The PDK used here is ASAP7 with modified .lib files: the timing, capacitance and power values were changed, while the .lef, .gds and wire RC files are unchanged. All results below are for the modified .lib, and differ from what the original PDK gives.

$ cat src/rtl/uart_pkg.sv
// rtl/uart_pkg.sv - shared types, constants and helpers for the UART receive path
// Contents: rx_state_t FSM encoding, PAR_NONE/PAR_EVEN/PAR_ODD mode codes, clog2()
package uart_pkg;

    typedef enum logic [2:0] {
        ST_IDLE      = 3'd0,
        ST_START     = 3'd1,
        ST_DATA      = 3'd2,
        ST_PARITY    = 3'd3,
        ST_STOP      = 3'd4,
        ST_WAIT_HIGH = 3'd5
    } rx_state_t;

    localparam logic [1:0] PAR_NONE = 2'b00;
    localparam logic [1:0] PAR_EVEN = 2'b01;
    localparam logic [1:0] PAR_ODD  = 2'b10;

    function automatic int clog2(input int value);
        int r;
        r = 0;
        for (int i = 0; i < 31; i++) begin
            if ((1 << i) < value) r = i + 1;
        end
        return r;
    endfunction

endpackage

$ cat src/rtl/uart_rx_sync.sv
// rtl/uart_rx_sync.sv - 2-flop line synchroniser and 3-sample majority voter
// Ports:
//   clk, arst_n   clock, asynchronous active-low reset
//   rx            raw asynchronous serial line (idle high)
//   baud_tick     oversample strobe
//   tick_cnt      current oversample position inside the bit
//   rxs           synchronised line
//   maj_bit       2-of-3 vote of samples at OVS/2-1, OVS/2 and the live rxs;
//                 meaningful when baud_tick is high with tick_cnt == OVS/2+1
module uart_rx_sync
    import uart_pkg::*;
#(
    parameter int OVS = 16,
    parameter int CW  = clog2(OVS)
) (
    input  logic          clk,
    input  logic          arst_n,
    input  logic          rx,
    input  logic          baud_tick,
    input  logic [CW-1:0] tick_cnt,
    output logic          rxs,
    output logic          maj_bit
);

    localparam logic [CW-1:0] T_S0 = CW'(OVS / 2 - 1);
    localparam logic [CW-1:0] T_S1 = CW'(OVS / 2);

    logic meta_q;
    logic sync_q;
    logic s0_q;
    logic s1_q;

    // Flops reset to 1 so a reset never looks like a start edge.
    always_ff @(posedge clk or negedge arst_n) begin
        if (!arst_n) begin
            meta_q <= 1'b1;
            sync_q <= 1'b1;
            s0_q   <= 1'b1;
            s1_q   <= 1'b1;
        end else begin
            meta_q <= rx;
            sync_q <= meta_q;
            if (baud_tick && tick_cnt == T_S0) s0_q <= sync_q;
            if (baud_tick && tick_cnt == T_S1) s1_q <= sync_q;
        end
    end

    // Third sample is the live value at the decision tick, saving a flop.
    assign rxs     = sync_q;
    assign maj_bit = (s0_q & s1_q) | (s0_q & sync_q) | (s1_q & sync_q);

endmodule

$ cat src/rtl/uart_rx_core.sv
// rtl/uart_rx_core.sv - parametrised UART receive engine (start detect, majority vote, deserialise, stop/parity check)
// Optional feature macro: UART_RX_PARITY_EN (adds PARITY state, honours parity_mode, drives parity_err)
// Ports:
//   clk, arst_n   clock, asynchronous active-low reset
//   rx_en         receiver enable, low aborts any frame
//   baud_tick     1-clk strobe, OVS per bit period
//   rx            raw serial line
//   parity_mode   00/11 none, 01 even, 10 odd
//   rx_data       last received word
//   rx_valid      1-clk pulse qualifying rx_data and error flags
//   busy          high from start detect until back in IDLE
//   frame_err     stop bit sampled 0 (valid with rx_valid)
//   parity_err    parity mismatch (valid with rx_valid)
//   break_det     line held low after a framing error
module uart_rx_core
    import uart_pkg::*;
#(
    parameter int DATA_W    = 8,
    parameter int OVS       = 16,
    parameter int STOP_BITS = 1,
    parameter int LSB_FIRST = 1
) (
    input  logic              clk,
    input  logic              arst_n,
    input  logic              rx_en,
    input  logic              baud_tick,
    input  logic              rx,
    input  logic [1:0]        parity_mode,
    output logic [DATA_W-1:0] rx_data,
    output logic              rx_valid,
    output logic              busy,
    output logic              frame_err,
    output logic              parity_err,
    output logic              break_det
);

    localparam int CW = clog2(OVS);
    localparam int BW = clog2(DATA_W);

    localparam logic [CW-1:0] T_DEC  = CW'(OVS / 2 + 1);
    localparam logic [CW-1:0] T_LAST = CW'(OVS - 1);
    localparam logic [BW-1:0] B_LAST = BW'(DATA_W - 1);

    rx_state_t         state;
    logic [CW-1:0]     tick_cnt;
    logic [BW-1:0]     bit_cnt;
    logic [DATA_W-1:0] shreg;
    logic              stop0_ok;
    logic              rxs;
    logic              maj;
    logic              dec;
    logic              end_bit;
    logic              last_stop;
    logic              stop_ok;
    logic              par_flag;

    uart_rx_sync #(.OVS(OVS), .CW(CW)) u_sync (
        .clk       (clk),
        .arst_n    (arst_n),
        .rx        (rx),
        .baud_tick (baud_tick),
        .tick_cnt  (tick_cnt),
        .rxs       (rxs),
        .maj_bit   (maj)
    );

    assign dec     = baud_tick && (tick_cnt == T_DEC);
    assign end_bit = baud_tick && (tick_cnt == T_LAST);

    // In STOP, bit_cnt counts stop bits; the final one is the only one reported.
    assign last_stop = (STOP_BITS == 1) || (bit_cnt != '0);
    assign stop_ok   = maj && ((STOP_BITS == 1) || stop0_ok);

`ifdef UART_RX_PARITY_EN
    logic par_l;
    assign par_flag = par_l;
`else
    logic unused_parity_mode;
    assign unused_parity_mode = ^parity_mode;
    assign par_flag = 1'b0;
`endif

    always_ff @(posedge clk or negedge arst_n) begin
        if (!arst_n) begin
            state      <= ST_IDLE;
            tick_cnt   <= '0;
            bit_cnt    <= '0;
            shreg      <= '0;
            stop0_ok   <= 1'b0;
            rx_data    <= '0;
            rx_valid   <= 1'b0;
            busy       <= 1'b0;
            frame_err  <= 1'b0;
            parity_err <= 1'b0;
            break_det  <= 1'b0;
`ifdef UART_RX_PARITY_EN
            par_l      <= 1'b0;
`endif
        end else begin
            rx_valid   <= 1'b0;
            frame_err  <= 1'b0;
            parity_err <= 1'b0;
            if (!rx_en) begin
                state     <= ST_IDLE;
                tick_cnt  <= '0;
                bit_cnt   <= '0;
                busy      <= 1'b0;
                break_det <= 1'b0;
            end else begin
                // Bit-timing counter runs only while inside a frame; entry points clear it.
                if (state != ST_IDLE && state != ST_WAIT_HIGH && baud_tick)
                    tick_cnt <= end_bit ? '0 : tick_cnt + 1'b1;

                case (state)
                    ST_IDLE: begin
                        tick_cnt <= '0;
                        if (!rxs) begin
                            state   <= ST_START;
                            busy    <= 1'b1;
                            bit_cnt <= '0;
                        end
                    end
                    ST_START: begin
                        if (dec && maj) begin
                            state    <= ST_IDLE;
                            busy     <= 1'b0;
                            tick_cnt <= '0;
                        end else if (end_bit) begin
                            state   <= ST_DATA;
                            bit_cnt <= '0;
                        end
                    end
                    ST_DATA: begin
                        if (dec) begin
                            if (LSB_FIRST != 0) shreg <= {maj, shreg[DATA_W-1:1]};
                            else                shreg <= {shreg[DATA_W-2:0], maj};
                        end
                        if (end_bit) begin
                            if (bit_cnt == B_LAST) begin
                                bit_cnt <= '0;
`ifdef UART_RX_PARITY_EN
                                state   <= ST_PARITY;
`else
                                state   <= ST_STOP;
`endif
                            end else begin
                                bit_cnt <= bit_cnt + 1'b1;
                            end
                        end
                    end
`ifdef UART_RX_PARITY_EN
                    ST_PARITY: begin
                        if (dec) begin
                            case (parity_mode)
                                PAR_EVEN: par_l <= (maj != (^shreg));
                                PAR_ODD:  par_l <= (maj != (~^shreg));
                                default:  par_l <= 1'b0;
                            endcase
                        end
                        if (end_bit) state <= ST_STOP;
                    end
`endif
                    ST_STOP: begin
                        if (dec) begin
                            if (last_stop) begin
                                // Reported half a bit early so the next start edge can be caught.
                                rx_data    <= shreg;
                                rx_valid   <= 1'b1;
                                frame_err  <= !stop_ok;
                                parity_err <= par_flag;
                                tick_cnt   <= '0;
                                bit_cnt    <= '0;
                                if (!stop_ok && !rxs) begin
                                    state     <= ST_WAIT_HIGH;
                                    break_det <= 1'b1;
                                end else begin
                                    state <= ST_IDLE;
                                    busy  <= 1'b0;
                                end
                            end else begin
                                stop0_ok <= maj;
                            end
                        end else if (end_bit) begin
                            bit_cnt <= bit_cnt + 1'b1;
                        end
                    end
                    ST_WAIT_HIGH: begin
                        tick_cnt <= '0;
                        if (rxs) begin
                            state     <= ST_IDLE;
                            busy      <= 1'b0;
                            break_det <= 1'b0;
                        end
                    end
                    default: begin
                        state     <= ST_IDLE;
                        busy      <= 1'b0;
                        break_det <= 1'b0;
                    end
                endcase
            end
        end
    end

endmodule

$ cat config.mk
export PLATFORM = asap7
export DESIGN_NAME = uart_rx_core
export DESIGN_NICKNAME = d
export VERILOG_FILES = /design/src/rtl/uart_pkg.sv /design/src/rtl/uart_rx_sync.sv /design/src/rtl/uart_rx_core.sv
export SDC_FILE = /design/constraint.sdc
export NUM_CORES = 1
export LEC_CHECK = 0
export BUFFER_PORTS_ARGS = -buffer_cell BUFx2_ASAP7_75t_R
export CAP_MARGIN = 20
export CORE_ASPECT_RATIO = 1.4
export CORE_MARGIN = 3
export CORE_UTILIZATION = 55
export CORNER = TC
export DETAILED_ROUTE_END_ITERATION = 16
export PLACE_DENSITY = 0.72
export SYNTH_ARGS = -nofsm -noshare
export SYNTH_HDL_FRONTEND = slang
export SYNTH_SLANG_ARGS = --single-unit
export TC_NLDM_LIB_FILES = /design/modified/asap7sc7p5t_AO_RVT_TT_nldm_211120.lib /design/modified/asap7sc7p5t_INVBUF_RVT_TT_nldm_220122.lib /design/modified/asap7sc7p5t_OA_RVT_TT_nldm_211120.lib /design/modified/asap7sc7p5t_SIMPLE_RVT_TT_nldm_211120.lib /design/modified/asap7sc7p5t_SEQ_RVT_TT_nldm_220123.lib
export TNS_END_PERCENT = 20
$ cat constraint.sdc
# times in ps, capacitances in fF
create_clock -name clk -period 700 [get_ports clk]
set_clock_uncertainty 15 [all_clocks]
set_input_delay 35 -clock clk [delete_from_list [all_inputs] [get_ports clk]]
set_output_delay 35 -clock clk [all_outputs]
set_load 0.5 [all_outputs]
$ cat asap7_excerpts/config.mk
# Some lines of asap7/config.mk
# A value set with ?= is a default, which the design's own settings replace.
export DONT_USE_CELLS          = *x1p*_ASAP7* *xp*_ASAP7*
export DONT_USE_CELLS          += SDF* ICG*
export IO_PLACER_H             ?= M4
export IO_PLACER_V             ?= M5
export PLACE_DENSITY ?= 0.60
export MIN_ROUTING_LAYER       ?= M2
export MIN_CLK_ROUTING_LAYER   ?= M4
export MAX_ROUTING_LAYER       ?= M7
$ cat asap7_excerpts/tech.lef
# Some lines of asap7/lef/asap7_tech_1x_201209.lef
LAYER M1
  TYPE ROUTING ;
  DIRECTION VERTICAL ;
  PITCH 0.036 ;
  WIDTH 0.018 ;
END M1
LAYER M2
  TYPE ROUTING ;
  DIRECTION HORIZONTAL ;
  WIDTH 0.018 ;
  PITCH 0.045 0.036 ;
END M2
LAYER M3
  TYPE ROUTING ;
  DIRECTION VERTICAL ;
  PITCH 0.036 ;
  WIDTH 0.018 ;
END M3
LAYER M4
  TYPE ROUTING ;
  DIRECTION HORIZONTAL ;
  PITCH 0.048 ;
  WIDTH 0.024 ;
END M4
LAYER M5
  TYPE ROUTING ;
  DIRECTION VERTICAL ;
  PITCH 0.048 ;
  WIDTH 0.024 ;
END M5
LAYER M6
  TYPE ROUTING ;
  DIRECTION HORIZONTAL ;
  PITCH 0.064 ;
  WIDTH 0.032 ;
END M6
LAYER M7
  TYPE ROUTING ;
  DIRECTION VERTICAL ;
  PITCH 0.064 ;
  WIDTH 0.032 ;
  TYPE ROUTING ;
  DIRECTION VERTICAL ;
END M7
# Some lines of asap7/lef/asap7sc7p5t_28_R_1x_220121a.lef
SITE asap7sc7p5t
  CLASS CORE ;
  SIZE 0.054 BY 0.270 ;
END asap7sc7p5t
$ cat asap7_excerpts/setRC.tcl
# Some lines of asap7/setRC.tcl
# Resistance in kohm and capacitance in fF, per um of wire. Final timing uses extracted values instead.
set_layer_rc -layer M2 -resistance 4.62311E-02 -capacitance 1.84542E-01
set_layer_rc -layer M3 -resistance 3.63251E-02 -capacitance 1.53955E-01
set_layer_rc -layer M4 -resistance 2.03083E-02 -capacitance 1.89434E-01
set_layer_rc -layer M5 -resistance 1.93005E-02 -capacitance 1.71593E-01
set_layer_rc -layer M6 -resistance 1.18619E-02 -capacitance 1.76146E-01
set_layer_rc -layer M7 -resistance 1.25311E-02 -capacitance 1.47030E-01
set_wire_rc -signal -resistance 3.23151E-02 -capacitance 1.73323E-01
set_wire_rc -clock -resistance 5.13971E-02 -capacitance 1.44549E-01
$ cat asap7_excerpts/modified/cells.lib
/* modified .lib: these are not the original PDK's values */
/* Excerpt of the modified library that the flow read. Cells: for some kinds of gate, the type with
   the most instances after synthesis of run 1. Some cells of the worst setup path after synthesis
   of run 1 are included. Some of that path's arcs have their delay table, with only the index
   points near the path's slews and loads. Where several tables fit an arc's edges, the slowest sets
   its delay; tables that set no delay on this path are left out. Further tables are examples, with
   their first few index points only. Units and nominal conditions, the same in each file, are given
   once. Other cells, attributes and tables are omitted. */
/* /design/modified/asap7sc7p5t_AO_RVT_TT_nldm_211120.lib (modified) */
library (asap7sc7p5t_AO_RVT_TT_nldm_211120) {
  delay_model : table_lookup;
  capacitive_load_unit (1,ff);
  leakage_power_unit : "1pW";
  time_unit : "1ps";
  voltage_unit : "1V";
  nom_voltage : 0.7;
  lu_table_template (delay_template_7x7_x1) {
    variable_1 : input_net_transition;
    variable_2 : total_output_net_capacitance;
  }
  cell (AO32x1_ASAP7_75t_R) {
    area : 0.11664;
    pin (Y) {
      direction : output;
      function : "(A1 * A2 * A3) + (B1 * B2)";
      max_capacitance : 46.08;
      timing () {
        related_pin : "B1";
        timing_sense : positive_unate;
        timing_type : combinational;
        when : "(A1 * A2 * !A3 * B2)";
        cell_fall (delay_template_7x7_x1) {
          index_1 ("10, 20, 40");
          index_2 ("0.72, 1.44");
          values ( \
            "32.5012, 36.3823", \
            "35.7093, 39.4906", \
            "42.8889, 46.6549" \
          );
        }
      }
    }
    pin (A1) {
      direction : input;
      capacitance : 0.76867;
      rise_capacitance : 0.762722;
      fall_capacitance : 0.76867;
    }
    pin (A2) {
      direction : input;
      capacitance : 0.637814;
      rise_capacitance : 0.637814;
      fall_capacitance : 0.632168;
    }
    pin (A3) {
      direction : input;
      capacitance : 0.71195;
      rise_capacitance : 0.71195;
      fall_capacitance : 0.705408;
    }
    pin (B1) {
      direction : input;
      capacitance : 0.677868;
      rise_capacitance : 0.677868;
      fall_capacitance : 0.677847;
    }
    pin (B2) {
      direction : input;
      capacitance : 0.613733;
      rise_capacitance : 0.613733;
      fall_capacitance : 0.605075;
    }
  }
  cell (AOI21x1_ASAP7_75t_R) {
    area : 0.11664;
    leakage_power () {
      value : 168.855;
    }
    pin (Y) {
      direction : output;
      function : "(!A1 * !B) + (!A2 * !B)";
      max_capacitance : 23.04;
    }
    pin (A1) {
      direction : input;
      capacitance : 1.70216;
      rise_capacitance : 1.68121;
      fall_capacitance : 1.70216;
    }
    pin (A2) {
      direction : input;
      capacitance : 1.47383;
      rise_capacitance : 1.47383;
      fall_capacitance : 1.47257;
    }
    pin (B) {
      direction : input;
      capacitance : 1.73559;
      rise_capacitance : 1.73559;
      fall_capacitance : 1.73257;
    }
  }
}
/* /design/modified/asap7sc7p5t_INVBUF_RVT_TT_nldm_220122.lib (modified) */
library (asap7sc7p5t_INVBUF_RVT_TT_nldm_211120) {
  lu_table_template (delay_template_7x7_x1) {
    variable_1 : input_net_transition;
    variable_2 : total_output_net_capacitance;
  }
  cell (BUFx2_ASAP7_75t_R) {
    area : 0.0729;
    leakage_power () {
      value : 92.7697;
    }
    pin (Y) {
      direction : output;
      function : "A";
      max_capacitance : 92.16;
    }
    pin (A) {
      direction : input;
      capacitance : 0.528936;
      rise_capacitance : 0.528936;
      fall_capacitance : 0.528888;
    }
  }
  cell (BUFx6f_ASAP7_75t_R) {
    area : 0.1458;
    pin (Y) {
      direction : output;
      function : "A";
      max_capacitance : 184.32;
      timing () {
        related_pin : "A";
        timing_sense : positive_unate;
        timing_type : combinational;
        cell_fall (delay_template_7x7_x1) {
          index_1 ("10, 20, 40, 80");
          index_2 ("2.88, 5.76, 11.52");
          values ( \
            "21.9304, 24.7209, 29.3925", \
            "26.3629, 29.1138, 33.7859", \
            "33.8194, 36.7069, 41.5412", \
            "44.1173, 47.2605, 52.2966" \
          );
        }
      }
    }
    pin (A) {
      direction : input;
      capacitance : 1.19084;
      rise_capacitance : 1.18967;
      fall_capacitance : 1.19084;
    }
  }
  cell (INVx1_ASAP7_75t_R) {
    area : 0.04374;
    leakage_power () {
      value : 71.1107;
    }
    pin (Y) {
      direction : output;
      function : "!A";
      max_capacitance : 46.08;
      timing () {
        related_pin : "A";
        timing_sense : negative_unate;
        timing_type : combinational;
        cell_rise (delay_template_7x7_x1) {
          index_1 ("5, 10");
          index_2 ("0.72, 1.44");
          values ( \
            "4.97315, 7.0857", \
            "6.26354, 8.36345" \
          );
        }
      }
    }
    pin (A) {
      direction : input;
      capacitance : 0.725316;
      rise_capacitance : 0.725316;
      fall_capacitance : 0.724987;
    }
  }
}
/* /design/modified/asap7sc7p5t_OA_RVT_TT_nldm_211120.lib (modified) */
library (asap7sc7p5t_OA_RVT_TT_nldm_211120) {
  lu_table_template (delay_template_7x7_x1) {
    variable_1 : input_net_transition;
    variable_2 : total_output_net_capacitance;
  }
  power_lut_template (power_template_7x7_x1) {
    variable_1 : input_transition_time;
    variable_2 : total_output_net_capacitance;
  }
  cell (OA211x2_ASAP7_75t_R) {
    area : 0.11664;
    pin (Y) {
      direction : output;
      function : "(A1 * B * C) + (A2 * B * C)";
      max_capacitance : 92.16;
      timing () {
        related_pin : "A1";
        timing_sense : positive_unate;
        timing_type : combinational;
        cell_fall (delay_template_7x7_x1) {
          index_1 ("5, 10, 20");
          index_2 ("1.44, 2.88, 5.76");
          values ( \
            "29.1583, 32.803, 38.6678", \
            "30.2714, 33.8888, 39.7354", \
            "32.4266, 36.0631, 41.9308" \
          );
        }
      }
    }
    pin (A1) {
      direction : input;
      capacitance : 0.614996;
      rise_capacitance : 0.608735;
      fall_capacitance : 0.614996;
    }
    pin (A2) {
      direction : input;
      capacitance : 0.651304;
      rise_capacitance : 0.65098;
      fall_capacitance : 0.651304;
    }
    pin (B) {
      direction : input;
      capacitance : 0.496203;
      rise_capacitance : 0.496203;
      fall_capacitance : 0.488312;
    }
    pin (C) {
      direction : input;
      capacitance : 0.509612;
      rise_capacitance : 0.509612;
      fall_capacitance : 0.498779;
    }
  }
  cell (OA21x2_ASAP7_75t_R) {
    area : 0.10206;
    leakage_power () {
      value : 184.935;
    }
    pin (Y) {
      direction : output;
      function : "(A1 * B) + (A2 * B)";
      max_capacitance : 92.16;
      internal_power () {
        related_pin : "B";
        when : "(!A1 * A2)";
        rise_power (power_template_7x7_x1) {
          index_1 ("5, 10, 20");
          index_2 ("1.44, 2.88");
          values ( \
            "0.185363, 0.19432", \
            "0.181411, 0.190098", \
            "0.176945, 0.180967" \
          );
        }
      }
    }
    pin (A1) {
      direction : input;
      capacitance : 0.698902;
      rise_capacitance : 0.689403;
      fall_capacitance : 0.698902;
    }
    pin (A2) {
      direction : input;
      capacitance : 0.736963;
      rise_capacitance : 0.735744;
      fall_capacitance : 0.736963;
    }
    pin (B) {
      direction : input;
      capacitance : 0.721544;
      rise_capacitance : 0.721544;
      fall_capacitance : 0.71204;
    }
  }
}
/* /design/modified/asap7sc7p5t_SIMPLE_RVT_TT_nldm_211120.lib (modified) */
library (asap7sc7p5t_SIMPLE_RVT_TT_nldm_211120) {
  lu_table_template (delay_template_7x7_x1) {
    variable_1 : input_net_transition;
    variable_2 : total_output_net_capacitance;
  }
  power_lut_template (power_template_7x7_x1) {
    variable_1 : input_transition_time;
    variable_2 : total_output_net_capacitance;
  }
  cell (AND3x1_ASAP7_75t_R) {
    area : 0.08748;
    leakage_power () {
      value : 108.821;
    }
    pin (Y) {
      direction : output;
      function : "(A * B * C)";
      max_capacitance : 46.08;
      timing () {
        related_pin : "A";
        timing_sense : positive_unate;
        timing_type : combinational;
        cell_rise (delay_template_7x7_x1) {
          index_1 ("5, 10, 20");
          index_2 ("0.72, 1.44, 2.88");
          values ( \
            "19.2748, 22.6033, 28.2957", \
            "20.4151, 23.7853, 29.4122", \
            "22.9373, 26.2105, 31.893" \
          );
        }
      }
    }
    pin (A) {
      direction : input;
      capacitance : 0.701808;
      rise_capacitance : 0.701031;
      fall_capacitance : 0.701808;
    }
    pin (B) {
      direction : input;
      capacitance : 0.658088;
      rise_capacitance : 0.658088;
      fall_capacitance : 0.64391;
    }
    pin (C) {
      direction : input;
      capacitance : 0.657225;
      rise_capacitance : 0.657225;
      fall_capacitance : 0.64174;
    }
  }
  cell (MAJx2_ASAP7_75t_R) {
    area : 0.13122;
    leakage_power () {
      value : 239.902;
    }
    pin (Y) {
      direction : output;
      function : "(A * B) + (A * C) + (B * C)";
      max_capacitance : 92.16;
      timing () {
        related_pin : "A";
        timing_sense : positive_unate;
        timing_type : combinational;
        cell_rise (delay_template_7x7_x1) {
          index_1 ("5, 10");
          index_2 ("1.44, 2.88, 5.76");
          values ( \
            "22.2426, 26.1895, 32.891", \
            "23.7567, 27.6958, 34.3969" \
          );
        }
      }
    }
    pin (A) {
      direction : input;
      capacitance : 0.639451;
      rise_capacitance : 0.639062;
      fall_capacitance : 0.639451;
    }
    pin (B) {
      direction : input;
      capacitance : 1.20665;
      rise_capacitance : 1.19708;
      fall_capacitance : 1.20665;
    }
    pin (C) {
      direction : input;
      capacitance : 1.02614;
      rise_capacitance : 1.02614;
      fall_capacitance : 1.02525;
    }
  }
  cell (NAND2x1_ASAP7_75t_R) {
    area : 0.08748;
    leakage_power () {
      value : 87.5861;
    }
    pin (Y) {
      direction : output;
      function : "(!A) + (!B)";
      max_capacitance : 46.08;
      timing () {
        related_pin : "A";
        timing_sense : negative_unate;
        timing_type : combinational;
        cell_rise (delay_template_7x7_x1) {
          index_1 ("5, 10");
          index_2 ("0.72, 1.44");
          values ( \
            "9.44316, 12.1406", \
            "11.0042, 13.7901" \
          );
        }
      }
      internal_power () {
        related_pin : "B";
        rise_power (power_template_7x7_x1) {
          index_1 ("5, 10");
          index_2 ("0.72, 1.44, 2.88");
          values ( \
            "0.124093, 0.129029, 0.133027", \
            "0.119211, 0.123078, 0.127552" \
          );
        }
      }
    }
    pin (A) {
      direction : input;
      capacitance : 1.42586;
      rise_capacitance : 1.42586;
      fall_capacitance : 1.37372;
    }
    pin (B) {
      direction : input;
      capacitance : 1.42608;
      rise_capacitance : 1.42393;
      fall_capacitance : 1.42608;
    }
  }
  cell (NOR3x1_ASAP7_75t_R) {
    area : 0.16038;
    leakage_power () {
      value : 76.8225;
    }
    pin (Y) {
      direction : output;
      function : "(!A * !B * !C)";
      max_capacitance : 46.08;
      timing () {
        related_pin : "A";
        timing_sense : negative_unate;
        timing_type : combinational;
        cell_rise (delay_template_7x7_x1) {
          index_1 ("5, 10, 20");
          index_2 ("0.72, 1.44");
          values ( \
            "7.42231, 9.84239", \
            "8.51318, 11.0004", \
            "10.4546, 13.3149" \
          );
        }
      }
    }
    pin (A) {
      direction : input;
      capacitance : 1.86849;
      rise_capacitance : 1.86849;
      fall_capacitance : 1.86412;
    }
    pin (B) {
      direction : input;
      capacitance : 1.81506;
      rise_capacitance : 1.7423;
      fall_capacitance : 1.81506;
    }
    pin (C) {
      direction : input;
      capacitance : 1.75398;
      rise_capacitance : 1.67354;
      fall_capacitance : 1.75398;
    }
  }
  cell (OR3x1_ASAP7_75t_R) {
    area : 0.08748;
    leakage_power () {
      value : 134.35;
    }
    pin (Y) {
      direction : output;
      function : "(A) + (B) + (C)";
      max_capacitance : 46.08;
      timing () {
        related_pin : "C";
        timing_sense : positive_unate;
        timing_type : combinational;
        cell_fall (delay_template_7x7_x1) {
          index_1 ("10, 20, 40, 80");
          index_2 ("0.72, 1.44");
          values ( \
            "33.1444, 37.2447", \
            "35.5252, 39.6199", \
            "39.7295, 43.8645", \
            "45.7493, 50.06" \
          );
        }
      }
    }
    pin (A) {
      direction : input;
      capacitance : 0.845858;
      rise_capacitance : 0.845858;
      fall_capacitance : 0.842859;
    }
    pin (B) {
      direction : input;
      capacitance : 0.790879;
      rise_capacitance : 0.774692;
      fall_capacitance : 0.790879;
    }
    pin (C) {
      direction : input;
      capacitance : 0.791288;
      rise_capacitance : 0.773591;
      fall_capacitance : 0.791288;
    }
  }
  cell (TIEHIx1_ASAP7_75t_R) {
    area : 0.04374;
    leakage_power () {
      value : 0.859296;
    }
    pin (H) {
      direction : output;
      function : "1";
    }
  }
  cell (XNOR2x2_ASAP7_75t_R) {
    area : 0.16038;
    leakage_power () {
      value : 283.844;
    }
    pin (Y) {
      direction : output;
      function : "(A * B) + (!A * !B)";
      max_capacitance : 92.16;
      timing () {
        related_pin : "A";
        timing_sense : positive_unate;
        timing_type : combinational;
        when : "B";
        cell_rise (delay_template_7x7_x1) {
          index_1 ("5, 10, 20");
          index_2 ("1.44, 2.88");
          values ( \
            "25.0254, 29.2488", \
            "26.3449, 30.5677", \
            "28.914, 33.1229" \
          );
        }
      }
    }
    pin (A) {
      direction : input;
      capacitance : 1.03101;
      rise_capacitance : 1.0265;
      fall_capacitance : 1.03101;
    }
    pin (B) {
      direction : input;
      capacitance : 0.996769;
      rise_capacitance : 0.996769;
      fall_capacitance : 0.885916;
    }
  }
}
/* /design/modified/asap7sc7p5t_SEQ_RVT_TT_nldm_220123.lib (modified) */
library (asap7sc7p5t_SEQ_RVT_TT_nldm_220123) {
  lu_table_template (delay_template_7x7) {
    variable_1 : input_net_transition;
    variable_2 : total_output_net_capacitance;
  }
  power_lut_template (passive_power_template_7x1) {
    variable_1 : input_transition_time;
  }
  cell (DFFASRHQNx1_ASAP7_75t_R) {
    area : 0.37908;
    leakage_power () {
      value : 207.76;
    }
    pin (QN) {
      direction : output;
      function : "IQN";
      max_capacitance : 46.08;
      timing () {
        related_pin : "CLK";
        timing_sense : non_unate;
        timing_type : rising_edge;
        cell_fall (delay_template_7x7) {
          index_1 ("5, 10");
          index_2 ("0.72, 1.44");
          values ( \
            "47.6078, 52.901", \
            "49.1653, 54.4707" \
          );
        }
      }
    }
    pin (CLK) {
      direction : input;
      capacitance : 0.555479;
      rise_capacitance : 0.555479;
      fall_capacitance : 0.553315;
      internal_power () {
        when : "(!D * !RESETN * !SETN * !QN)";
        rise_power (passive_power_template_7x1) {
          index_1 ("5, 10, 20");
          values ( \
            "0.18958, 0.187517, 0.184052" \
          );
        }
      }
    }
    pin (D) {
      direction : input;
      capacitance : 0.674015;
      rise_capacitance : 0.674015;
      fall_capacitance : 0.670506;
    }
    pin (RESETN) {
      direction : input;
      capacitance : 0.887748;
      rise_capacitance : 0.887748;
      fall_capacitance : 0.884789;
    }
    pin (SETN) {
      direction : input;
      capacitance : 1.29534;
      rise_capacitance : 1.29269;
      fall_capacitance : 1.29534;
    }
    ff (IQN,IQNN) {
      clear : "!SETN";
      clocked_on : "CLK";
      next_state : "!D";
      preset : "!RESETN";
    }
  }
}
# results with the modified .lib
Use of the excerpt's cells after synthesis of run 1
{"cell_type": "DFFASRHQNx1", "count": 34, "area_um2": 12.889}
{"cell_type": "INVx1", "count": 26, "area_um2": 1.137}
{"cell_type": "OA21x2", "count": 16, "area_um2": 1.633}
{"cell_type": "NAND2x1", "count": 16, "area_um2": 1.400}
{"cell_type": "AND3x1", "count": 12, "area_um2": 1.050}
{"cell_type": "AOI21x1", "count": 10, "area_um2": 1.166}
{"cell_type": "BUFx2", "count": 9, "area_um2": 0.656}
{"cell_type": "OR3x1", "count": 7, "area_um2": 0.612}
{"cell_type": "OA211x2", "count": 5, "area_um2": 0.583}
{"cell_type": "XNOR2x2", "count": 3, "area_um2": 0.481}
{"cell_type": "BUFx6f", "count": 3, "area_um2": 0.437}
{"cell_type": "NOR3x1", "count": 2, "area_um2": 0.321}
{"cell_type": "AO32x1", "count": 2, "area_um2": 0.233}
{"cell_type": "MAJx2", "count": 1, "area_um2": 0.131}
{"cell_type": "TIEHIx1", "count": 1, "area_um2": 0.044}
{"cell_type": "other types (21)", "count": 42, "area_um2": 4.709}
{"cell_type": "total", "count": 189, "area_um2": 27.483}

Worst setup path after synthesis of run 1, arc by arc
No wires, ideal clock.
{"block": "synth_launch", "path_kind": "reg-to-reg", "launch_clk_at_ps": 0.0}
{"cell_type": "DFFASRHQNx1", "pins": "CLK->QN", "edge_in_out": "rise->fall", "input_transition_ps": 0.0, "load_cap_fF": 1.19, "arc_delay_ps": 49.5, "out_arrival_ps": 49.5}
{"cell_type": "BUFx6f", "pins": "A->Y", "edge_in_out": "fall->fall", "input_transition_ps": 23.2, "load_cap_fF": 5.01, "arc_delay_ps": 29.6, "out_arrival_ps": 79.1}
{"cell_type": "OR3x2", "pins": "C->Y", "edge_in_out": "fall->fall", "input_transition_ps": 13.3, "load_cap_fF": 5.61, "arc_delay_ps": 53.9, "out_arrival_ps": 133.0}
{"cell_type": "OR3x1", "pins": "C->Y", "edge_in_out": "fall->fall", "input_transition_ps": 32.7, "load_cap_fF": 1.19, "arc_delay_ps": 40.9, "out_arrival_ps": 173.9}
{"cell_type": "BUFx6f", "pins": "A->Y", "edge_in_out": "fall->fall", "input_transition_ps": 17.8, "load_cap_fF": 7.38, "arc_delay_ps": 29.5, "out_arrival_ps": 203.3}
{"cell_type": "OA211x2", "pins": "A1->Y", "edge_in_out": "fall->fall", "input_transition_ps": 16.3, "load_cap_fF": 4.54, "arc_delay_ps": 38.6, "out_arrival_ps": 241.9}
{"cell_type": "AO222x2", "pins": "C1->Y", "edge_in_out": "fall->fall", "input_transition_ps": 23.8, "load_cap_fF": 0.68, "arc_delay_ps": 46.5, "out_arrival_ps": 288.5}
{"cell_type": "AO32x1", "pins": "B1->Y", "edge_in_out": "fall->fall", "input_transition_ps": 14.3, "load_cap_fF": 0.67, "arc_delay_ps": 33.6, "out_arrival_ps": 322.1}
{"block": "synth_capture", "arrival_ps": 322.1, "required_time_ps": 677.3, "slack_ps": 355.2}

# results with the modified .lib
==> results of run 1 <==
[repair_timing]
action                    CTS  global route
hold endpoints to repair    2             4
gates resized for setup     0             0
hold buffers                4             1
setup buffers               0             0
[worst paths after layout]
path                                from          end  slack, ps  depth (start not counted)
hold / removal                     rx_en    break_det          4                          3
setup / recovery             tick_cnt[0]     state[0]        326                          5
hold reg to reg            u_sync.meta_q   u_sync.rxs         24                          1
max in group asynchronous         arst_n  u_sync.s0_q        567                          2
setup reg to reg             tick_cnt[0]     state[0]        326                          5
min in group asynchronous         arst_n   rx_data[6]         19                          2
[cells by family after synthesis]
family / count (synthesis) / synth area share
adder cells (fa/ha/maj): 1 / 0.00477
other: 2 / 0.00318
XOR/XNOR: 3 / 0.0175
buffers and inverters: 41 / 0.0918
AO/OA/AOI/OAI: 55 / 0.234
AND/OR/NAND/NOR: 53 / 0.180
flip-flops: 34 / 0.469
[worst max-delay path, delay by kind of cell (launching register included)]
family | cells | cell delay (ps)
AOI/OAI and AO/OA | 2 | 94
DFF | 1 | 84
and+or+nand+nor | 3 | 160
[sequential cells by signal (all words and copies together), names as in the netlist, 3 cells and up]
| signal | count |
|---|---|
| rx_data | 8 |
| shreg | 8 |
| tick_cnt | 4 |
| bit_cnt | 3 |
| state | 3 |
[where the power goes]
part / switching (mW) / internal (mW) / leakage [nW]
Clock: 0.0211 / 0.0146 / 0.523
Combinational: 0.0426 / 0.0303 / 16.8
Sequential: 0.0110 / 0.0357 / 4.04
Total: 0.0747 / 0.0807 / 21.4
[synthesized netlist by cell type, drive strengths merged, types with 3 or more instances]
cell and count:
AOI21 10, XNOR2 3, AND3 12, OA21 16
OA211 5, AND2 5, INV 26, OR3 8
DFFASRHQN 34, AO21 10, NAND2 16, BUF 15
[metal layers]
| metal | global-route usage | vias to the layer above | part of all wire |
|---|---|---|---|
| M1 | - | 698 | - |
| M2 | 0.0657 | 1008 | 0.34 |
| M3 | 0.0767 | 91 | 0.56 |
| M4 | 0.0127 | 13 | 0.067 |
| M5 | 0.0108 | 0 | 0.025 |
| M6 | 0 | 0 | 0 |
| M7 | 0 | - | 0 |
[metrics by stage]
step / cell area (um2) / setup WS, ps / utilization
4_1_cts: 31.4 / 328 / 0.653
2_1_floorplan: 28.9 / 355 / -
6_report: 31.5 / 326 / 0.655
3_5_place_dp: 30.5 / 335 / 0.633
3_3_place_gp: 30.5 / 335 / 0.633
5_1_grt: 31.5 / 317 / 0.655
[final cells by class]
cell class,count,area [um2]
fill,256,16.6
sequential,34,12.9
multi-input combinational,112,12.0
tap,60,1.75
timing repair buffer,21,1.53
tie,35,1.53
inverter,26,1.14
clock buffer,7,0.612
clock inverter,1,0.0583
==> impl_metrics.ini, run 1 <==
[logic_synthesis]
ys_async_sr_fraction = 1.00
synth_seq_cells = 34
synth_area_um2 = 27.5
synth_top_area_cell = DFFASRHQNx1
synth_warnings = 1
yosysSeqAreaShare = 0.469
synthFlopType = DFFASRHQNx1
synthTopCellsByArea = DFFASRHQNx1 47%, OA21x2 5.9%, NAND2x1 5.1%, AOI21x1 4.2%, INVx1 4.1%
avgSynthCellArea_um2 = 0.145
yosysTopAreaCellShare = 0.469
ys_types = 36
syn_inst = 189

[drt]
vias = 1810
antenna_left = 0
drcViolationCount = 0
firstDrtPassIters = 2
dr_wl_m3_um = 266
drt-m2-wl_um = 164
wl_per_cell_um = 1.61
viasPerCell = 6.11
wl_m4_um = 32
wl_um = 476
initialDrtViolationCount = 55

[pwr]
power_density_nw_per_um2 = 4940
peakVddDrop_uv = 807
p_leak_nw = 21.4
total_power_mw = 0.155

[clocking]
root_buffer = BUFx2
cts_buffer_depth = 2
cts_sinks = 34
cts.clk_slew.worst_paths_ps = 45
htree_levels = 2
cts_inserted_buffers = 5
insertion_delay_ps = 68
cts_tree = done

[timing]
worstMarginPinSlew_ps = 215
relSlewSlack = 0.329
hold_slack_ps = 4.15
finalSetupViolations = 0
slew_viol_final = 0
fin_crit_sh = 0.535
hold_viol_final = 0
fmax_ghz = 2.67
rsz0062_at_grt = false
fin_tns_setup_ps = 0
period_minus_slack_ps = 374

[placed_design]
post-dp-hpwl_um = 368
dp_cells = 283
routabilityCongestion = 0.503
port_buffers = 16

[setup_path]
cp-end-kind = flop
crit_path_top_delay_cell = DFFASRHQNx1
crit_fanout = 8
cp.arrival_ps = 409
start_kind = flop
path_class = reg -> reg
max_stage_delay_ps = 84
path_cells = OR3x2, OR3x1, AO32x1, NOR3x1, AO21x1
worstPathRequired_ps = 735

[global_routing]
track_usage = 0.0346
grt_pass1_wl_um = 802
grt_overflow_total = 0
grt_start_max_net_pins = 35
grt_pass1_vias = 1719

[floorplan]
row_count = 30
coreArea_um2 = 48.1
die_height_um = 14.4
start_util = 0.571
die_w_um = 12.0
die_area_um2 = 172
io_pins = 20

[outcome]
status = finished, final reports clean

[finish]
antenna_cells = 0
drive_gt1_frac = 0.271
final_cell_mix = 34 x DFFASRHQNx1, 34 x TIEHIx1, 26 x INVx1, 26 x BUFx2
stdcell_count = 296
syn_to_final_growth_pct = 14.6
fin_nets = 242

[min_path]
hold_path_class = in -> reg

[flow_run]
cap_viol_max_count = 0
(Power assumes the default switching activity.)
==> run 2, diff against run 1 <==
--- a/config.mk
+++ b/config.mk
@@ -9,10 +9,10 @@
 export CAP_MARGIN = 20
 export CORE_ASPECT_RATIO = 1.4
 export CORE_MARGIN = 3
-export CORE_UTILIZATION = 55
+export CORE_UTILIZATION = 53
 export CORNER = TC
 export DETAILED_ROUTE_END_ITERATION = 16
-export PLACE_DENSITY = 0.72
+export PLACE_DENSITY = 0.73
 export SYNTH_ARGS = -nofsm -noshare
 export SYNTH_HDL_FRONTEND = slang
 export SYNTH_SLANG_ARGS = --single-unit
==> constraint.sdc (replaced) <==
# times in ps, capacitances in fF
create_clock -name clk -period 340 [get_ports clk]
set_clock_uncertainty 15 [all_clocks]
set_input_delay 17 -clock clk [delete_from_list [all_inputs] [get_ports clk]]
set_output_delay 17 -clock clk [all_outputs]
set_load 0.5 [all_outputs]
# results with the modified .lib
==> impl_metrics.ini, run 2 (synthesized netlist as in run 1, its figures left out) <==
[outcome]
status = finished, final reports clean

[placed_design]
dp_cells = 298
routabilityCongestion = 0.504
port_buffers = 16
post-dp-hpwl_um = 388
placed_cell_area_um2 = 31.8
post-place-ws_ps = 20.9

[floorplan]
row_count = 30
die_height_um = 14.5
io_pins = 20
coreArea_um2 = 49.0
die_area_um2 = 175
start_util = 0.561
die_w_um = 12.1

[timing]
fmax_ghz = 3.02
slew_viol_final = 0
finalWorstSetupSlack_ps = 9.00
hold_viol_final = 0
fin_tns_setup_ps = 0
fin_crit_sh = 0.974
relSlewSlack = 0.614
finalSetupViolations = 0
period_minus_slack_ps = 331
rsz0062_at_grt = false
worstMarginPinSlew_ps = 124

[finish]
stdcell_count = 315
fin_nets = 262
final_cell_mix = 34 x DFFASRHQNx1, 34 x TIEHIx1, 31 x BUFx2
drive_gt1_frac = 0.325
top_regs = rx_data x8, shreg x8, tick_cnt x4
design_area_um2 = 33.0
syn_to_final_growth_pct = 20.0
antenna_cells = 0

[drt]
firstDrtPassIters = 2
antenna_left = 0
wl_per_cell_um = 1.61
wl_um = 507
vias = 1878
viasPerCell = 5.96
initialDrtViolationCount = 81
drcViolationCount = 0

[setup_path]
crit_fanout = 5
crit_family = compound AO/OA/AOI/OAI gates
worst-path-buf-inv = 1
cp.arrival_ps = 378
path_class = reg -> reg
worstPathRequired_ps = 387
cp-end-kind = flop
crit_path_top_delay_cell = DFFASRHQNx1
max_stage_delay_ps = 65
path_cells = BUFx3, OR4x1, AO21x1, AO22x1, OA211x2
start_kind = flop

[pwr]
peakVddDrop_uv = 2050
combPwrFrac = 0.533
pwr-share-seq = 0.275
total_power_mw = 0.319
swShare = 0.492
power.internal_mw = 0.162
switchingPower_mw = 0.157
power_density_nw_per_um2 = 9670
pwr-share-clk = 0.192
p_leak_nw = 23.2

[global_routing]
grt_pass1_wl_um = 858
grt_start_max_net_pins = 20
track_usage = 0.0365
grt_overflow_total = 0
grt_pass1_vias = 1902

[flow_run]
cap_viol_max_count = 0

[clocking]
cts_sinks = 34
cts_inserted_buffers = 5
root_buffer = BUFx2
cts.clk_slew.worst_paths_ps = 45
cts_buffer_depth = 2
cts_tree = done
insertion_delay_ps = 68
htree_levels = 2

[min_path]
hold_path_class = in -> async
run 2: layout make-up:
cell class	instances	area, um2
fillers	276	16.0
flip-flops and latches	34	12.9
multi-input cells	112	12.0
repair buffers	41	3.21
well taps	60	1.75
tie cells	35	1.53
inverters	26	1.14
clock buffers	5	0.365
clock inverters	2	0.117
run 2: path summary, 6_finish.rpt:
kind | cells after the start | endpoint | from | slack [ps]
min in group clk | 5 | u_sync.s0_q | baud_tick | 4
min | 4 | u_sync.s0_q | arst_n | 0.9
max reg2reg | 5 | tick_cnt[2] | tick_cnt[0] | 9
max | 5 | tick_cnt[2] | tick_cnt[0] | 9
max in group asynchronous | 5 | state[1] | arst_n | 210
min reg2reg | 1 | u_sync.rxs | u_sync.meta_q | 25
run 2: per-layer routing:
layer	vias up	wire, um	GRT usage
M1	737	-	-
M7	-	0	0
M2	1059	179	0.0692
M5	0	10	0.00959
M4	13	30	0.0110
M6	0	0	0
M3	69	288	0.0846
run 2: power groups by stage:
stage | clock [mW] | combinational, mW | sequential (mW)
6_report | 0.0612 | 0.170 | 0.0876
5_1_grt | 0.0646 | 0.178 | 0.0888
4_1_cts | 0.0617 | 0.169 | 0.0876
3_5_place_dp | 0 | 0.167 | 0.0900
3_3_place_gp | 0 | 0.164 | 0.0895
2_1_floorplan | 0 | 0.154 | 0.0840
run 2: worst reg2reg max path: stages (launching register included):
cell and delay, ps:
DFFASRHQNx1 65, BUFx3 36, OR4x1 60, AO21x1 53
AO22x1 54, OA211x2 43
run 2: repair_timing:
item                                   4_1_cts  5_1_grt
hold buffers                                10        0
setup buffers                                0        0
endpoints found under the hold margin       29        0
resized for setup                            0        0
run 2: per-stage QoR:
stage	hold WS, ps	util
2_1_floorplan	-22.3	-
3_3_place_gp	12.6	0.649
3_5_place_dp	12.8	0.649
4_1_cts	0.542	0.673
5_1_grt	0.805	0.673
6_report	0.851	0.673
==> run 3, diff against run 2 <==
--- a/config.mk
+++ b/config.mk
@@ -15,6 +15,8 @@
 export PLACE_DENSITY = 0.73
 export SYNTH_ARGS = -nofsm -noshare
 export SYNTH_HDL_FRONTEND = slang
+export SYNTH_HIERARCHICAL = 1
+export SYNTH_MINIMUM_KEEP_SIZE = 0
 export SYNTH_SLANG_ARGS = --single-unit
 export TC_NLDM_LIB_FILES = /design/modified/asap7sc7p5t_AO_RVT_TT_nldm_211120.lib /design/modified/asap7sc7p5t_INVBUF_RVT_TT_nldm_220122.lib /design/modified/asap7sc7p5t_OA_RVT_TT_nldm_211120.lib /design/modified/asap7sc7p5t_SIMPLE_RVT_TT_nldm_211120.lib /design/modified/asap7sc7p5t_SEQ_RVT_TT_nldm_220123.lib
 export TNS_END_PERCENT = 20
# results with the modified .lib
==> impl_metrics.ini, run 3 <==
[global_routing]
grt_pass1_vias = 1742
grtUsagem4 = 0.0143
grt_pass1_wl_um = 794
grt-busiest-layer = M3
use_m3 = 0.0749
track_usage = 0.0340
grtUsagem2 = 0.0663
grt_overflow_total = 0
grt_start_max_net_pins = 19

[logic_synthesis]
syn_inst = 194
avgSynthCellArea_um2 = 0.142
synth_warnings = 33
synth_seq_cells = 34
ys_types = 39
synthTopCellsByArea = DFFASRHQNx1 47%, NAND2x1 5.7%, INVx1 4.6%, AND2x2 4.4%, OA21x2 4.1%
yosysSeqAreaShare = 0.467
synth_top_area_cell = DFFASRHQNx1
ys_async_sr_fraction = 1.00
synthFlopType = DFFASRHQNx1
synth_area_um2 = 27.6
yosysMostFrequentCell = DFFASRHQNx1
yosysTopAreaCellShare = 0.467
synthTopCellsByCount = 34 x DFFASRHQNx1, 29 x INVx1, 18 x NAND2x1, 14 x AND2x2, 11 x OA21x2

[pwr]
pwr-share-seq = 0.273
switchingPower_mw = 0.139
p_leak_nw = 24.9
power.internal_mw = 0.171
combPwrFrac = 0.428
peakVddDrop_uv = 3030
power_density_nw_per_um2 = 9240
pwr-share-clk = 0.298
swShare = 0.449

[min_path]
holdPathStages = 5
hold_path_class = in -> reg

[finish]
final_common_cell = BUFx2
stdcell_count = 323
drive_gt1_frac = 0.350
final_cell_mix = 35 x BUFx2, 34 x DFFASRHQNx1, 34 x TIEHIx1
fin_nets = 269
syn_to_final_growth_pct = 21.9
antenna_cells = 0
top_regs = rx_data x8, shreg x8, tick_cnt x4

[floorplan]
io_pins = 20
row_count = 30
coreArea_um2 = 49.0
die_area_um2 = 176
die_height_um = 14.5
die_w_um = 12.1
start_util = 0.563

[drt]
wl_um = 471
antenna_left = 0
drcViolationCount = 0
wl_per_cell_um = 1.46
firstDrtPassIters = 3
viasPerCell = 5.49
vias = 1773
initialDrtViolationCount = 23

[timing]
slew_viol_final = 0
hold_viol_final = 0
finalSetupViolations = 0
rsz0062_at_grt = false
fin_tns_setup_ps = 0
fin_crit_sh = 0.968
fmax_ghz = 3.04
relSlewSlack = 0.646
hold_slack_ps = 4.22
worstMarginPinSlew_ps = 113
period_minus_slack_ps = 329

[placed_design]
dp_cells = 301
port_buffers = 16
post-dp-hpwl_um = 356
routabilityCongestion = 0.518

[flow_run]
cap_viol_max_count = 0

[clocking]
cts_buffer_depth = 2
htree_levels = 2
insertion_delay_ps = 68
cts_sinks = 34
root_buffer = BUFx2
ctsResizeCount = 0
cts.clk_slew.worst_paths_ps = 45
cts_inserted_buffers = 5
cts_tree = done

[setup_path]
crit_cells = 8
path_cells = MAJx2, INVx1, INVx1, OR5x1, AO221x1, OA211x2, OR2x2, OAI21x1
crit_path_top_delay_cell = DFFASRHQNx1
cpMostUsedCell = INVx1
path_class = reg -> reg
worstPathRequired_ps = 375
crit_fanout = 5
cp.arrival_ps = 364
cp-end-kind = flop
worst-path-buf-inv = 2
max_stage_delay_ps = 73
rr_worst_depth = 8
start_kind = flop
crit_family = compound AO/OA/AOI/OAI gates

[outcome]
status = finished, final reports clean
run 3: logic make-up after synthesis:
| family | count (synthesis) | synth area share |
|---|---|---|
| AOI/OAI and AO/OA | 42 | 0.176 |
| and+or+nand+nor | 71 | 0.245 |
| xor gates and xnor gates | 3 | 0.0180 |
| other | 3 | 0.00476 |
| buffers and inverters | 40 | 0.0841 |
| DFF | 34 | 0.467 |
| adders and majority gates | 1 | 0.00476 |
run 3: power by group through the flow:
stage,Sequential [mW],Combinational [mW],Clock [mW]
2_1_floorplan,0.0760,0.127,0
3_3_place_gp,0.0872,0.129,0
3_5_place_dp,0.0873,0.130,0
4_1_cts,0.0849,0.133,0.0936
5_1_grt,0.0860,0.140,0.0968
6_report,0.0849,0.133,0.0927
run 3: what timing repair did:
action                    CTS  global route
hold endpoints to repair   31             0
setup buffers               0             0
hold buffers               14             0
run 3: tightest hold or removal path, delay by kind of cell:
| kind | cells | cell delay (ps) |
|---|---|---|
| AO/OA/AOI/OAI | 1 | 9 |
| buffers and inverters | 2 | 48 |
| AND/OR/NAND/NOR | 2 | 33 |
run 3: metal layers:
metal	vias up	wire length (um)	part of all wire
M5	0	7	0.015
M4	10	31	0.066
M1	728	-	-
M3	53	253	0.54
M2	982	178	0.38
M6	0	0	0
M7	-	0	0
run 3: worst paths after layout:
check / startpoint / to / slack, ps
max: u_sync/s1_q / bit_cnt[0] / 11
min: baud_tick / u_sync/s1_q / 4
max reg2reg: u_sync/s1_q / bit_cnt[0] / 11
min reg2reg: u_sync/meta_q / u_sync/rxs / 25
max in group asynchronous: arst_n / shreg[2] / 238
min in group asynchronous: arst_n / rx_data[5] / 18
run 3: final cells by class:
cell class / instances / area (um2)
tie cells: 35 / 1.53
flip-flops and latches: 34 / 12.9
clock buffers: 8 / 0.889
multi-input cells: 117 / 12.2
well taps: 60 / 1.75
inverters: 29 / 1.27
repair buffers: 40 / 3.06
fillers: 268 / 15.4
run 3: metrics by stage:
stage | setup slack (ps) | utilization | area (um2) | total power [mW]
after detailed placement | 17.6 | 0.647 | 31.7 | 0.217
after floorplan | 0.0398 | - | 29.0 | 0.203
final | 11.0 | 0.686 | 33.6 | 0.311
after global placement | 18.5 | 0.647 | 31.7 | 0.217
after global routing | 1.31 | 0.686 | 33.6 | 0.323
after CTS | 11.3 | 0.686 | 33.6 | 0.312
